### config.mk
export PLATFORM = asap7
export DESIGN_NAME = jpeg_coeff_collector
export DESIGN_NICKNAME = d
export VERILOG_FILES = /design/src/rtl/jpeg_coeff_collector.sv
export SDC_FILE = /design/constraint.sdc
export NUM_CORES = 1
export LEC_CHECK = 0
export BUFFER_PORTS_ARGS = -buffer_cell BUFx4_ASAP7_75t_R
export CAP_MARGIN = 30
export CORE_AREA = 1 1 42.7 53.3
export CORNER = TC
export CTS_CLUSTER_DIAMETER = 20
export DETAILED_ROUTE_END_ITERATION = 6
export DIE_AREA = 0 0 43.7 54.3
export MAX_ROUTING_LAYER = M5
export PLACE_DENSITY_LB_ADDON = 0.2
export REMOVE_ABC_BUFFERS = 1
export SLEW_MARGIN = 15
export SYNTH_ARGS = -nofsm -noshare
export SYNTH_HDL_FRONTEND = slang
export SYNTH_SLANG_ARGS = --single-unit
### constraint.sdc
# times in ps, capacitances in fF
create_clock -name clk -period 603 [get_ports clk]
set_input_delay 90.45 -clock clk [delete_from_list [all_inputs] [get_ports clk]]
set_output_delay 90.45 -clock clk [all_outputs]
set_load 0.5 [all_outputs]
### src/rtl/jpeg_coeff_collector.sv
// Collects one 8x8 block of zigzag-ordered coefficients from (run, value) symbols, with per-component DC prediction.
// Optional macro COEFF_SAT_EN: saturate the DC sum instead of wrapping it.
module jpeg_coeff_collector #(
    parameter int WIDTH    = 16,
    parameter int NUM_COMP = 3,
    parameter int COMP_W   = 2
) (
    input  logic                  clk,
    input  logic                  rst_n,
    input  logic                  coef_valid,
    output logic                  coef_ready,
    input  logic [3:0]            coef_run,
    input  logic [WIDTH-1:0]      coef_value,
    input  logic                  coef_eob,
    input  logic [COMP_W-1:0]     coef_comp,
    input  logic                  dc_clear,
    output logic                  blk_valid,
    input  logic                  blk_ready,
    output logic [WIDTH*64-1:0]   zz_out_flat,
    output logic [COMP_W-1:0]     blk_comp,
    output logic                  blk_err
);

    typedef enum logic {
        S_COLLECT = 1'b0,
        S_FULL    = 1'b1
    } state_t;

    state_t r_state;
    state_t w_state_nxt;

    logic [6:0]              r_k;
    logic [COMP_W-1:0]       r_blk_comp;
    logic                    r_blk_err;

    logic signed [WIDTH-1:0] w_pred [NUM_COMP];
    logic signed [WIDTH-1:0] w_pred_sel;
    logic signed [WIDTH-1:0] w_dc_sum;
    logic signed [WIDTH-1:0] w_value;
    logic                    w_comp_ok;
    logic                    w_accept;
    logic                    w_at_dc;
    logic                    w_dc_store;
    logic                    w_dc_eob;
    logic                    w_ac_sym;
    logic                    w_ac_eob;
    logic                    w_ac_store;
    logic                    w_ac_ovf;
    logic                    w_handshake;
    logic [7:0]              w_pos;
    logic [7:0]              w_k_adv;

    function automatic logic signed [WIDTH-1:0] dc_sum(
        input logic signed [WIDTH-1:0] a,
        input logic signed [WIDTH-1:0] b
    );
`ifdef COEFF_SAT_EN
        logic signed [WIDTH:0] s;
        s = {a[WIDTH-1], a} + {b[WIDTH-1], b};
        // Overflow shows up as the two top bits of the extended sum disagreeing.
        if (s[WIDTH] != s[WIDTH-1])
            dc_sum = s[WIDTH] ? {1'b1, {(WIDTH-1){1'b0}}} : {1'b0, {(WIDTH-1){1'b1}}};
        else
            dc_sum = s[WIDTH-1:0];
`else
        dc_sum = a + b;
`endif
    endfunction

    // Out-of-range components and a same-cycle dc_clear both select a zero predictor.
    always_comb begin
        w_pred_sel = '0;
        w_comp_ok  = 1'b0;
        for (int i = 0; i < NUM_COMP; i++) begin
            if (coef_comp == COMP_W'(i)) begin
                w_comp_ok = 1'b1;
                if (!dc_clear)
                    w_pred_sel = w_pred[i];
            end
        end
    end

    assign w_value     = coef_value;
    assign w_dc_sum    = dc_sum(w_pred_sel, w_value);
    assign w_accept    = coef_valid && (r_state == S_COLLECT);
    assign w_at_dc     = (r_k == 7'd0);
    assign w_dc_store  = w_accept && w_at_dc && !coef_eob;
    assign w_dc_eob    = w_accept && w_at_dc && coef_eob;
    assign w_ac_sym    = w_accept && !w_at_dc && !coef_eob;
    assign w_ac_eob    = w_accept && !w_at_dc && coef_eob;
    assign w_pos       = {1'b0, r_k} + {4'd0, coef_run};
    assign w_k_adv     = w_pos + 8'd1;
    assign w_ac_store  = w_ac_sym && (w_pos <= 8'd63);
    assign w_ac_ovf    = w_ac_sym && (w_pos > 8'd63);
    assign w_handshake = (r_state == S_FULL) && blk_ready;

    always_ff @(posedge clk or negedge rst_n) begin
        if (!rst_n)
            r_state <= S_COLLECT;
        else
            r_state <= w_state_nxt;
    end

    always_comb begin
        w_state_nxt = r_state;
        case (r_state)
            S_COLLECT: begin
                if (w_ac_eob || w_ac_ovf || (w_ac_store && (w_k_adv == 8'd64)))
                    w_state_nxt = S_FULL;
            end
            S_FULL: begin
                if (blk_ready)
                    w_state_nxt = S_COLLECT;
            end
            default: w_state_nxt = S_COLLECT;
        endcase
    end

    always_ff @(posedge clk or negedge rst_n) begin
        if (!rst_n) begin
            r_k        <= 7'd0;
            r_blk_comp <= '0;
            r_blk_err  <= 1'b0;
        end else if (w_handshake) begin
            r_k       <= 7'd0;
            r_blk_err <= 1'b0;
        end else begin
            if (w_dc_store) begin
                r_k        <= 7'd1;
                r_blk_comp <= coef_comp;
                if (!w_comp_ok)
                    r_blk_err <= 1'b1;
            end
            if (w_ac_store)
                r_k <= w_k_adv[6:0];
            if (w_dc_eob || w_ac_ovf)
                r_blk_err <= 1'b1;
        end
    end

    genvar g;
    generate
        for (g = 0; g < 64; g++) begin : g_lane
            logic signed [WIDTH-1:0] r_lane;
            always_ff @(posedge clk or negedge rst_n) begin
                if (!rst_n)
                    r_lane <= '0;
                else if (w_handshake)
                    r_lane <= '0;
                else if ((g == 0) && w_dc_store)
                    r_lane <= w_dc_sum;
                else if (w_ac_store && (w_pos[5:0] == 6'(g)))
                    r_lane <= w_value;
            end
            assign zz_out_flat[WIDTH*g +: WIDTH] = r_lane;
        end

        for (g = 0; g < NUM_COMP; g++) begin : g_pred
            logic signed [WIDTH-1:0] r_pred;
            // The DC update wins over dc_clear so the cleared-then-applied sum is kept.
            always_ff @(posedge clk or negedge rst_n) begin
                if (!rst_n)
                    r_pred <= '0;
                else if (w_dc_store && (coef_comp == COMP_W'(g)))
                    r_pred <= w_dc_sum;
                else if (dc_clear)
                    r_pred <= '0;
            end
            assign w_pred[g] = r_pred;
        end
    endgenerate

    assign coef_ready = (r_state == S_COLLECT);
    assign blk_valid  = (r_state == S_FULL);
    assign blk_comp   = r_blk_comp;
    assign blk_err    = r_blk_err;

endmodule

# [After elaboration in Yosys (flattened, before gate mapping)]
# Index checks and enable logic that the tools add are counted.
# W data, S select, Z words.
[totals] regBits=1083 output_inout_bits=1029
[classes] n_lt_le_gt_ge=2 eq_ne=67 bitwise_logic=2 muxes=152 n_reduce_logical=156 n_addsub=3
[ops] op="$mux W16" n=139
[ops] op="$eq A6 B6 Y1 const B" n=32
[ops] op="$reduce_bool A2 Y1" n=65
[ops] op="$eq A6 B5 Y1 const B" n=16
[ops] op="$logic_and A1 B1 Y1" n=78
[ops] op="$eq A6 B4 Y1 const B" n=8
[ops] op="$eq A6 B3 Y1 const B" n=4
[ops] op="$mux W7" n=3
[ops] op="$add A16 B16 Y16" n=1
[ops] op="$eq A6 B2 Y1 const B" n=2
[ops] op="$mux W1" n=9
[ops] op="$reduce_bool A3 Y1" n=3
[ops] op="$add A7 B4 Y8" n=1
[ops] op="$add A8 B1 Y8 const B" n=1
[ops] op="$eq A8 B7 Y1 const B" n=1
[ops] op="$gt A8 B6 Y1 const B" n=1
[ops] op="$le A8 B6 Y1 const B" n=1
[ops] op="$logic_not A7 Y1" n=1
[ops] op="$eq A6 B1 Y1 const B" n=1
[ops] op="$logic_not A6 Y1" n=1
[ops] op="$reduce_and A2 Y1" n=2
[ops] op="$logic_or A1 B1 Y1" n=3
[ops] op="$ne A3 B1 Y1 const B" n=1
[ops] op="$eq A2 B1 Y1 const B" n=1
[ops] op="5 further kinds" n=7

# [Logic depth before layout (Yosys ltp)]
# Gate-level depths: netlist (run 1).
[logic_depth] ltp_word=9 ltp_mapped=16

# [Worst setup path before layout (run 1)]
# Ideal clock, no wire load.
[synth_path] path_kind="input -> register" from="in coef_run[0]" to="reg g_lane[55].r_lane[11]" setup_time_ps=19.7 path_stages=14 setup_slack_ps=94.0 path_buffers=3 t_arrival_ps=489.4 required_ps=583.3 cell_sequence="AND2x2 MAJx2 MAJx2 FAx1 BUFx2 OR3x1 NAND2x1 OR3x1 BUFx3 OR3x1 OR3x1 BUFx2 NAND2x1 OA211x2"
[synth_between] elab_chain_len=5
[synth_rtl] item="start: declaration" line_no="12" source="input logic [3:0] coef_run,"
[synth_rtl] item="$add A7 B4 Y8 (*)" line_no="91" source="assign w_pos = {1'b0, r_k} + {4'd0, coef_run};"
[synth_rtl] item="$le A8 B6 Y1" line_no="93" source="assign w_ac_store = w_ac_sym && (w_pos <= 8'd63);"
[synth_rtl] item="$logic_and A1 B1 Y1" line_no="93"
[synth_rtl] item="$logic_and A1 B1 Y1 (*)" line_no="152" source="else if (w_ac_store && (w_pos[5:0] == 6'(g)))"
[synth_rtl] item="$reduce_bool A2 Y1 (no line) (*)"
[synth_rtl] item="end signal: assignment" line_no="151" source="r_lane <= w_dc_sum;"
[synth_rtl] item="end signal: assignment" line_no="153" source="r_lane <= w_value;"
[synth_rtl] item="end: declaration" line_no="144" source="logic signed [WIDTH-1:0] r_lane;"
# Every way passes the cells marked *; elsewhere a longest branch is shown, timed or not.
# A chain may end at the register's enable or synchronous reset.

# [Worst setup path in the final report (run 1)]
[layout_path] from="reg r_k[6]" to="reg g_lane[16].r_lane[3]"
[layout_between] elab_chain_len=7
[layout_rtl] item="start: declaration" line_no="32" source="logic [6:0] r_k;"
[layout_rtl] item="start signal: assignment" line_no="135" source="r_k <= w_k_adv[6:0];"
[layout_rtl] item="branches (longest 4 deep; another with $add A7 B4 Y8)"
[layout_rtl] item="$logic_and A1 B1 Y1 (*)" line_no="93"
[layout_rtl] item="$logic_and A1 B1 Y1 (*)" line_no="152"
[layout_rtl] item="$reduce_bool A2 Y1 (no line) (*)"
[layout_rtl] item="end signal: assignment" line_no="151"
[layout_rtl] item="end signal: assignment" line_no="153"
[layout_rtl] item="end: declaration" line_no="144"
# Every way passes the cells marked *.

==> results of run 1 <==
[where the power goes]
group / total (mW) / switching [mW] / leakage [nW] / internal, mW
clock: 1.85 / 0.788 / 47.9 / 1.06
combinational: 2.31 / 1.08 / 631 / 1.22
sequential: 2.14 / 0.221 / 154 / 1.92
[synth_stat cells (2+ instances only)]
| cell type | count |
|---|---|
| OR4x1 | 3 |
| AOI211x1 | 2 |
| OA33x2 | 2 |
| MAJx2 | 13 |
| BUFx6f | 5 |
| DFFASRHQNx1 | 1083 |
| AO31x2 | 2 |
| FAx1 | 3 |
| OAI22x1 | 5 |
| OR2x2 | 44 |
| AND4x1 | 9 |
| BUFx3 | 46 |
| OA21x2 | 34 |
| AND2x2 | 33 |
| OR3x1 | 42 |
| XNOR2x2 | 28 |
| AOI22x1 | 2 |
| AO32x1 | 8 |
| XOR2x2 | 5 |
| BUFx2 | 467 |
| AO21x1 | 508 |
| NOR2x1 | 26 |
| AO22x1 | 4 |
| OAI21x1 | 28 |
| NAND2x1 | 608 |
| NOR3x1 | 6 |
| INVx1 | 1083 |
| AOI21x1 | 10 |
| AND3x1 | 48 |
| OR5x1 | 5 |
| OA211x2 | 1028 |
[cell families after synthesis]
family,after synthesis
xor gates and xnor gates,34
DFF,1083
other,1
buffers and inverters,1603
and+or+nand+nor,829
adders and majority gates,16
AOI/OAI and AO/OA,1639
[layout make-up]
class	count	area, µm²
Tap cell	483	14.1
Multi-Input combinational cell	2518	258
Tie cell	1083	47.4
Inverter	1084	47.4
Timing Repair Buffer	1209	127
Clock buffer	82	28.4
Clock inverter	21	3.25
Sequential cell	1083	411
Fill cell	10900	1230
[state kept, by name, summed over array words and instances (netlist names)]
| register | cells |
|---|---|
| g_pred.r_pred | 48 |
| blk_comp | 2 |
| r_k | 7 |
| blk_valid | 1 |
| g_lane.r_lane | 1024 |
| blk_err | 1 |
[metal layers]
layer  GRT usage  vias to the layer above  wire length (µm)
M1             -                    19500                 -
M2         0.284                    34500              8960
M3         0.275                     4752             13500
M4        0.0310                      869              2750
M5        0.0286                        0               998
M6             -                        0                 0
M7             -                        -                 0
[final timing paths]
kind,start,end,slack (ps),cells after the start
worst max-delay path,r_k[6]$_DFFE_PN0P_,g_lane[16].r_lane[3]$_DFFE_PN0P_,28,9
max in group asynchronous,rst_n,g_lane[28].r_lane[10]$_DFFE_PN0P_,306,4
worst min-delay path,rst_n,g_lane[7].r_lane[4]$_DFFE_PN0P_,25,2
worst min register to register,g_lane[0].r_lane[6]$_DFFE_PN0P_,g_lane[0].r_lane[6]$_DFFE_PN0P_,58,1
worst max register to register,r_k[6]$_DFFE_PN0P_,g_lane[16].r_lane[3]$_DFFE_PN0P_,28,9
min in group clk,blk_ready,blk_valid$_DFF_PN0_,31,3
[per-stage QoR]
step	instance area [µm²]	util	power, mW	hold WS [ps]	worst slack (ps)
2_1_floorplan	764	-	2.88	55.6	-1448
3_3_place_gp	903	0.416	4.47	57.9	34.3
3_5_place_dp	903	0.416	4.48	57.4	31.6
4_1_cts	935	0.431	6.31	11.1	55.5
5_1_grt	936	0.432	6.49	19.6	4.13
6_report	936	0.432	6.30	24.5	28.4
==> impl_results.md, run 1 <==
* Power per cell area at 6730 nW/µm²
* Rel. slew slack at 0.0781
* Clock Root Buffer: BUFx16f
* Finish-stage setup viols at 0
* GPL Wtd Cong at 0.639
* XOR/XNOR Fraction of Synth Area at 0.00724
* Clock skew at 15.8 ps
* Number of global-route vias before repair at 49.6k
* Req. time, crit path at 678 ps
* Htree depth at 2
* Clk sinks at 1083
* Final nets at 7067
* Critical-path top delay cell: NAND2x1
* Post-cts sizing count at 0
* CP max stage delay at 111 ps
* CTS Buf Count at 57
* Main synth FF type: DFFASRHQNx1
* CTS tree: done
* #FFs+latches synth at 1083
* Final hold violations at 0
* Placement Rows at 193
* Worst-Skew Late Latency at 102 ps
* Async set-reset flop share out of synthesis at 1.00
* Die W at 43.7 µm
* Worst-margin pin slew at 295 ps
* Worst Setup Path Type: reg -> reg
* Inserted Diodes at 0
* Die area at 2370 µm²
* CTS Buffer Depth at 3
* Vias per std cell at 7.89
* Largest net degree at the start of global routing at 125
* Buf+Inv Stages, Crit Path at 1
* CP Max Fanout at 65
* GR Overflow Total at 0
* Post-synthesis average cell area at 0.145 µm²
* Cell Area, Synth at 755 µm²
* RSZ-0062 raised after global routing: no
* Yosys top cell by area: DFFASRHQNx1
* Status: completed
* Commonest cells after routing, fill and taps aside: INVx1 (1083), DFFASRHQNx1 (1083), TIEHIx1 (1083)
* Fmax at 1740 MHz
* Synth top area share at 0.544
* Num ports at 1057
* Drt drc at 0
* Synthesized-area fraction occupied by adder cells at 0.00307
* Max_cap viols at 0
* CP Capture Type: register
* Post-Layout Cell Count at 7563
* WL final at 26.2 mm
* HPWL Detailed at 17.9 mm
* Clock transition at path regs at 20 ps
* First-pass GRT wire length at 36.0 mm
* Final period util at 0.953
* PortBufs at 1056
* DR iter-0 viols at 2088
* Critical Path Start Type: register
* DRT Pass-1 Iters at 6
* Fin Setup TNS at 0 ps
* Gr usage total at 0.165
* CP delay by family, top: simple AND/OR/NAND/NOR gates
* Avg WL per Cell at 3.47 µm
* Placed cell count at 7454
* Tmin final at 575 ps
* Hold crit path type: in -> async
* Via count at 59.7k
* Remaining antenna violation count at 0
* Worst Path Arrival at 649 ps
* Core area at 2170 µm²
* Die Ht at 54.3 µm
* CP Cell Sequence: AND4x1 -> AND4x1 -> OR2x2 -> NOR2x1 -> AND3x1 -> AND3x1 -> BUFx10 -> NAND2x1 -> OA211x2
* Synth area leaders: DFFASRHQNx1 (54%), OA211x2 (16%), NAND2x1 (7.0%)
* Area growth, synth to finish at 24.0%
* Cts hold-fix bufs at 3
* P_leak at 833 nW
* Number of post-CTS setup repair buffers at 0
* Slew Limit Fails at 0
* Initial Util at 0.348
* Syn. warnings at 1
* Cells after synthesis at 5205
* Compound-Gate Fraction of Synth Area at 0.234
* Unique masters post-synth at 46
* Share of post-route cells with drive strength above 1 at 0.355
* Main combinational cell family by area after synthesis: compound AO/OA/AOI/OAI gates
* Post-synthesis simple-gate area fraction at 0.0973
* Sequential area share after synthesis at 0.544
* Worst VDD drop at 2.97 mV
Power figures use the tool's default switching activity.
==> inputs of run 2 (changes only) <==
--- a/config.mk
+++ b/config.mk
@@ -5,13 +5,13 @@
 export SDC_FILE = /design/constraint.sdc
 export NUM_CORES = 1
 export LEC_CHECK = 0
-export BUFFER_PORTS_ARGS = -buffer_cell BUFx4_ASAP7_75t_R
 export CAP_MARGIN = 30
 export CORE_AREA = 1 1 42.7 53.3
 export CORNER = TC
 export CTS_CLUSTER_DIAMETER = 20
 export DETAILED_ROUTE_END_ITERATION = 6
 export DIE_AREA = 0 0 43.7 54.3
+export DONT_BUFFER_PORTS = 1
 export MAX_ROUTING_LAYER = M5
 export PLACE_DENSITY_LB_ADDON = 0.2
 export REMOVE_ABC_BUFFERS = 1
==> run 2 against run 1 <==
The run now ends with max-slew violations unresolved. Non-clock buffer count shrank 1073. Register-to-register slack gained 7 ps. Via count shrank 7.0%. Sequential power is essentially flat. Wire length shrank 4.4%. Die area is the same. Flip-flop and latch count is the same. Count of clock-buffer cells in the layout grew 3. Cell area shrank 12%. Critical path type unchanged. Clock power grew 4%. Global-route usage shrank 0.91 points. Largest power group is now registers. Combinational power shrank 29%. Highest routed layer unchanged.
==> impl_results.md, run 2 (synthesis gave the netlist of run 1 again) <==
* Status: finished, violations left
* Failing checks: max-slew violations
* Num ports at 1057 (unchanged)
* Die Ht at 54.3 µm (unchanged)
* Power per cell area at 6890 nW/µm² (+2.4%)
* Area growth, synth to finish at 9.70%
* Worst Path Arrival at 641 ps (-9 ps)
* Post-Layout Cell Count at 6495 (-14%)
* HPWL Detailed at 15.5 mm (-13%)
* Max_cap viols at 0 (unchanged)
* Worst-margin pin slew at 345 ps (+50.3 ps)
* Placement Rows at 193 (unchanged)
* Clock skew at 21.8 ps (+5.96 ps)
* Clock transition at path regs at 19 ps (about the same)
* RSZ-0062 raised after global routing: no
* P_leak at 608 nW (-27%)
* Largest net degree at the start of global routing at 194 (+55%)
* Drt drc at 0 (unchanged)
* Die W at 43.7 µm (unchanged)
* Core area at 2170 µm² (unchanged)
* Tmin final at 567 ps (-7.21 ps)
* M3 usage at 0.255 (-0.0194)
* CTS tree: done
* Final hold violations at 0 (unchanged)
* Wl on M2 at 8.60 mm (-4.1%)
* Finish-stage setup viols at 0 (unchanged)
* Critical R2R Launch: r_k[0]$_DFFE_PN0P_
* Inserted Diodes at 0 (unchanged)
* First-pass GRT wire length at 33.9 mm (-5.9%)
* Grt M2 use at 0.265 (-0.0183)
* Initial Util at 0.348 (unchanged)
* Top reg by flops: g_lane.r_lane
* Max reg flops at 1024 (unchanged)
* Final period util at 0.941 (-0.0120)
* Req. time, crit path at 676 ps (-2 ps)
* Htree depth at 2 (unchanged)
* Worst Hold End: g_lane[39].r_lane[15]$_DFFE_PN0P_
* Busiest grt layer: M2
* Share of post-route cells with drive strength above 1 at 0.240 (-0.115)
* Worst VDD drop at 3.08 mV (+3.5%)
* WL M3 at 12.7 mm (-6.2%)
* M4 Use GR at 0.0376 (+0.00655)
* Fmax at 1760 MHz (+1.3%)
* CTS Buf Count at 58 (+1.8%)
* GPL Wtd Cong at 0.628 (-1.7%)
* DRT Pass-1 Iters at 4 (-2)
* Worst reg2reg setup slack at 36 ps (+7 ps)
* Hold crit path type: in -> reg
* Slew Limit Fails at 64 (+64)
* Regs by FF count: g_lane.r_lane x1024, g_pred.r_pred x48, r_k x7
* Worst Setup Path Type: reg -> reg
* Number of global-route vias before repair at 44.5k (-10%)
* Power Total at 5.71 mW (-9.4%)
* Via count at 55.5k (-7.0%)
* Fin Setup TNS at 0 ps (unchanged)
* Vias per std cell at 8.54 (+8.3%)
* Clk sinks at 1083 (unchanged)
* Remaining antenna violation count at 0 (unchanged)
* WHS Path Cells at 1
* Critical Path Start Type: register
* Gr usage total at 0.156 (-0.00910)
* HP Start: coef_value[15]
* WL final at 25.1 mm (-4.4%)
* Placed cell count at 6358 (-15%)
* CP Max Fanout at 38 (-42%)
* Final nets at 5995 (-15%)
* GR Overflow Total at 0 (unchanged)
* PortBufs at 0 (-100%)
* M4 wire length at 2.75 mm (about the same)
* Rel. slew slack at -0.0791 (-0.157)
* DR iter-0 viols at 1715 (-18%)
* CTS Buffer Depth at 3 (unchanged)
* Worst-Skew Late Latency at 108 ps (+6 ps)
* Clock Root Buffer: BUFx16f
* Die area at 2370 µm² (unchanged)
* Number of post-CTS setup repair buffers at 0 (unchanged)
* R2r worst-path depth at 12 (+3)
* Avg WL per Cell at 3.86 µm (+11%)
* Capturing point of the worst reg2reg path: g_lane[39].r_lane[7]$_DFFE_PN0P_
* CP Capture Type: register
* Commonest cells after routing, fill and taps aside: INVx1 (1083), DFFASRHQNx1 (1083), TIEHIx1 (1083)
-- run 2: critical path: stages, from the launching register on --
cell	delay, ps
DFFASRHQNx1	71
INVx1	19
AND2x2	26
MAJx2	24
MAJx2	25
FAx1	21
OR3x1	41
NAND2x1	18
OR3x1	49
AOI21x1	38
BUFx10	40
NAND2x1	88
OA211x2	50
-- run 2: metrics by stage --
stage          worst slack, ps   util  hold WS [ps]  instance area (µm²)
2_1_floorplan            -1448      -          55.6                  764
3_3_place_gp              49.5  0.365          58.1                  792
3_5_place_dp              46.9  0.365          58.4                  792
4_1_cts                   52.1  0.381        0.0755                  826
5_1_grt                   16.8  0.382          6.29                  828
6_report                  35.6  0.382          12.3                  828
-- run 2: final cells by class --
cell class	instances	area, µm²
Inverter	1084	47.4
Tap cell	483	14.1
Clock buffer	85	30.2
Multi-Input combinational cell	2518	258
Timing Repair Buffer	136	18.2
Clock inverter	23	2.27
Sequential cell	1083	411
Fill cell	10500	1340
Tie cell	1083	47.4
-- run 2: how the worst max path moves through the flow --
stage          cells after the start                 from                                end
3_5_place_dp                      11          coef_run[0]   g_lane[61].r_lane[5]$_DFFE_PN0P_
4_1_cts                           12   r_k[0]$_DFFE_PN0P_  g_lane[61].r_lane[10]$_DFFE_PN0P_
3_3_place_gp                      11          coef_run[0]   g_lane[61].r_lane[5]$_DFFE_PN0P_
6_report                          12   r_k[0]$_DFFE_PN0P_   g_lane[39].r_lane[7]$_DFFE_PN0P_
2_1_floorplan                      3  blk_valid$_DFF_PN0_                blk_err$_DFFE_PN0P_
5_1_grt                           12   r_k[0]$_DFFE_PN0P_   g_lane[39].r_lane[7]$_DFFE_PN0P_
-- run 2: layer usage --
layer	vias to the layer above	share of wire
M6	0	0
M7	-	0
M4	895	0.11
M5	0	0.042
M3	4250	0.51
M2	33000	0.34
M1	17300	-
-- run 2: power breakdown --
group	internal (mW)	switching [mW]	total, mW
logic	0.707	0.926	1.63
registers	1.92	0.222	2.14
clock network	1.14	0.798	1.93
total	3.76	1.95	5.71
-- run 2: timing repair --
action,4_1_cts,5_1_grt
hold endpoints to repair,182,0
endpoints found under the setup margin,0,0
hold buffers,24,0
==> inputs of run 3 (changes only) <==
--- a/config.mk
+++ b/config.mk
@@ -6,11 +6,11 @@
 export NUM_CORES = 1
 export LEC_CHECK = 0
 export CAP_MARGIN = 30
-export CORE_AREA = 1 1 42.7 53.3
+export CORE_AREA = 1 1 40 49.9
 export CORNER = TC
 export CTS_CLUSTER_DIAMETER = 20
 export DETAILED_ROUTE_END_ITERATION = 6
-export DIE_AREA = 0 0 43.7 54.3
+export DIE_AREA = 0 0 41 50.9
 export DONT_BUFFER_PORTS = 1
 export MAX_ROUTING_LAYER = M5
 export PLACE_DENSITY_LB_ADDON = 0.2
==> run 3 against run 2 <==
The flow now finishes without violations. Combinational power is essentially flat. Worst hold slack improved by 4.0 ps. Wire length is 3.3% lower. Die area down 12%. Largest cell class unchanged. Largest power group unchanged.
==> impl_results.md, run 3 (synthesis gave the netlist of run 1 again) <==
* Status: completed
* Worst VDD drop at 3.67 mV (+19%)
* Avg WL per Cell at 3.76 µm (-2.5%)
* Comb power frac at 0.287 (about the same)
* Drt drc at 0 (unchanged)
* Max_cap viols at 0 (unchanged)
* Clk network pwr share at 0.336 (-0.003)
* Max reg flops at 1024 (unchanged)
* Largest net degree at the start of global routing at 202 (+4.1%)
* Regs by FF count: g_lane.r_lane x1024, g_pred.r_pred x48, r_k x7
* Clock Root Buffer: BUFx16f
* CP Max Fanout at 32 (-16%)
* Final period util at 0.932 (-0.00890)
* Power Total at 5.68 mW (-0.43%)
* GPL Wtd Cong at 0.632 (+0.72%)
* Worst Setup Path Type: reg -> reg
* CP delay by family, top: simple AND/OR/NAND/NOR gates
* Gr usage total at 0.173 (+0.0167)
* Clock skew at 11.8 ps (-9.99 ps)
* Power per cell area at 6890 nW/µm² (about the same)
* Die W at 41 µm (-6.2%)
* CTS tree: done
* Final nets at 5974 (-0.35%)
* Critical Path Start Type: register
* Vias per std cell at 8.59 (+0.49%)
* DRT Pass-1 Iters at 4 (unchanged)
* Critical R2R Launch: r_k[0]$_DFFE_PN0P_
* Sequential Power Share at 0.377 (+0.002)
* Hold crit path type: in -> reg
* Number of post-CTS setup repair buffers at 0 (unchanged)
* Via count at 55.3k (-0.35%)
* Critical-path top delay cell: OR2x2
* P_leak at 598 nW (-1.6%)
* Buf+Inv Stages, Crit Path at 1 (-1)
* Clk sinks at 1083 (unchanged)
* Worst-margin pin slew at 305 ps (-40.0 ps)
* GR Overflow Total at 0 (unchanged)
* Tmin final at 562 ps (-5.37 ps)
* CP Capture Type: register
* Remaining antenna violation count at 0 (unchanged)
* Number of global-route vias before repair at 44.3k (-0.49%)
* Initial Util at 0.399 (+0.0510)
* DR iter-0 viols at 1728 (+0.76%)
* Area post-placement at 788 µm² (-0.49%)
* Req. time, crit path at 675 ps (about the same)
* Fillers at 9333 (-11%)
* Slew Limit Fails at 0 (-100%)
* Area growth, synth to finish at 9.16%
* Die area at 2090 µm² (-12%)
* Worst-Skew Late Latency at 99 ps (-9 ps)
* CTS Buffer Depth at 3 (unchanged)
* RSZ-0062 raised after global routing: no
* CP startpoint: r_k[0]$_DFFE_PN0P_
* Die Ht at 50.9 µm (-6.3%)
* Htree depth at 2 (unchanged)
* First-pass GRT wire length at 33.0 mm (-2.7%)
* CTS Buf Count at 57 (-1.7%)
* WL M3 at 12.3 mm (-2.8%)
* Internal cell power at 3.76 mW (-0.12%)
* Final WS setup at 41.0 ps (+5.37 ps)
* CP Cell Sequence: INVx1 -> AND2x2 -> MAJx2 -> MAJx2 -> FAx1 -> OR3x1 -> NAND2x1 -> OR3x1 -> OR3x1 -> OR2x2 -> NAND2x1 -> OA211x2
* CP max stage delay at 86 ps (-2 ps)
* Pre-CTS setup slack at 38.3 ps (-8.60 ps)
* Net Sw Frac at 0.339 (-0.00204)
* WL final at 24.2 mm (-3.3%)
* Final instance area at 824 µm² (-0.49%)
* Clock transition at path regs at 16 ps (-3 ps)
* Rel. slew slack at 0.0461 (+0.125)
* Num ports at 1057 (unchanged)
* Share of post-route cells with drive strength above 1 at 0.237 (-0.00279)
* Finish-stage setup viols at 0 (unchanged)
* Wl on M2 at 7.82 mm (-9.1%)
* Top reg by flops: g_lane.r_lane
* Placement Rows at 180 (-6.7%)
* Inserted Diodes at 0 (unchanged)
* HPWL Detailed at 14.9 mm (-3.8%)
* Cts hold-fix bufs at 27 (+13%)
* Switching power at 1.93 mW (-1.0%)
* Final hold violations at 0 (unchanged)
* M4 wire length at 3.03 mm (+10%)
* Critical Path Most Common Cell: OR3x1
* Worst Path Arrival at 634 ps (-6 ps)
* Multi-input gate area at 258 µm² (unchanged)
* Core area at 1890 µm² (-13%)
* Commonest cells after routing, fill and taps aside: INVx1 (1083), DFFASRHQNx1 (1083), TIEHIx1 (1083)
* HP Start: dc_clear
* PortBufs at 0 (unchanged)
* Fin Setup TNS at 0 ps (unchanged)
* Sequential standard cell area at 411 µm² (unchanged)
* Top sig layer: M5
* Fmax at 1780 MHz (+0.95%)
* Hold WS at 16.3 ps (+4.00 ps)
-- run 3: changes by cell type in the layout (fill, tap and decap cells not counted), sizes merged --
cell	delta
CKINVDC	+2
INV	-10
BUF	-14
-- run 3: per-layer routing --
layer	vias to the layer above	GRT usage
M4	913	0.0430
M1	17300	-
M7	-	-
M2	32300	0.289
M3	4801	0.286
M6	0	-
M5	0	0.0303
-- run 3: stage by stage --
stage / util / std cells
2_1_floorplan: - / 5768
3_3_place_gp: 0.416 / 6304
3_5_place_dp: 0.416 / 6304
4_1_cts: 0.435 / 6437
5_1_grt: 0.436 / 6441
6_report: 0.436 / 6441
-- run 3: area by class of cell --
cell class | count | share of cell area
tie cells | 1083 | 0.0575
clock buffers | 91 | 0.0370
well taps | 451 | 0.0160
multi-input cells | 2518 | 0.313
clock inverters | 15 | 0.00253
repair buffers | 116 | 0.0182
inverters | 1084 | 0.0575
flip-flops and latches | 1083 | 0.498
-- run 3: final timing paths --
path                       slack, ps  depth (start not counted)                               end
setup / recovery                  41                         12  g_lane[26].r_lane[2]$_DFFE_PN0P_
hold / removal                    16                          2   g_pred[1].r_pred[6]$_DFFE_PN0P_
setup reg to reg                  41                         12  g_lane[26].r_lane[2]$_DFFE_PN0P_
hold reg to reg                   58                          1   g_lane[0].r_lane[6]$_DFFE_PN0P_
max in group asynchronous         88                          7  g_lane[19].r_lane[2]$_DFFE_PN0P_
min in group asynchronous         38                          2  g_lane[24].r_lane[2]$_DFFE_PN0P_
-- run 3: power by group through the flow --
| stage | clock (mW) | sequential (mW) | combinational (mW) |
|---|---|---|---|
| after global placement | 0 | 2.18 | 1.60 |
| after CTS | 1.92 | 2.14 | 1.63 |
| after global routing | 1.98 | 2.16 | 1.71 |
| after detailed placement | 0 | 2.17 | 1.61 |
| final | 1.91 | 2.14 | 1.63 |
| after floorplan | 0 | 1.89 | 0.989 |
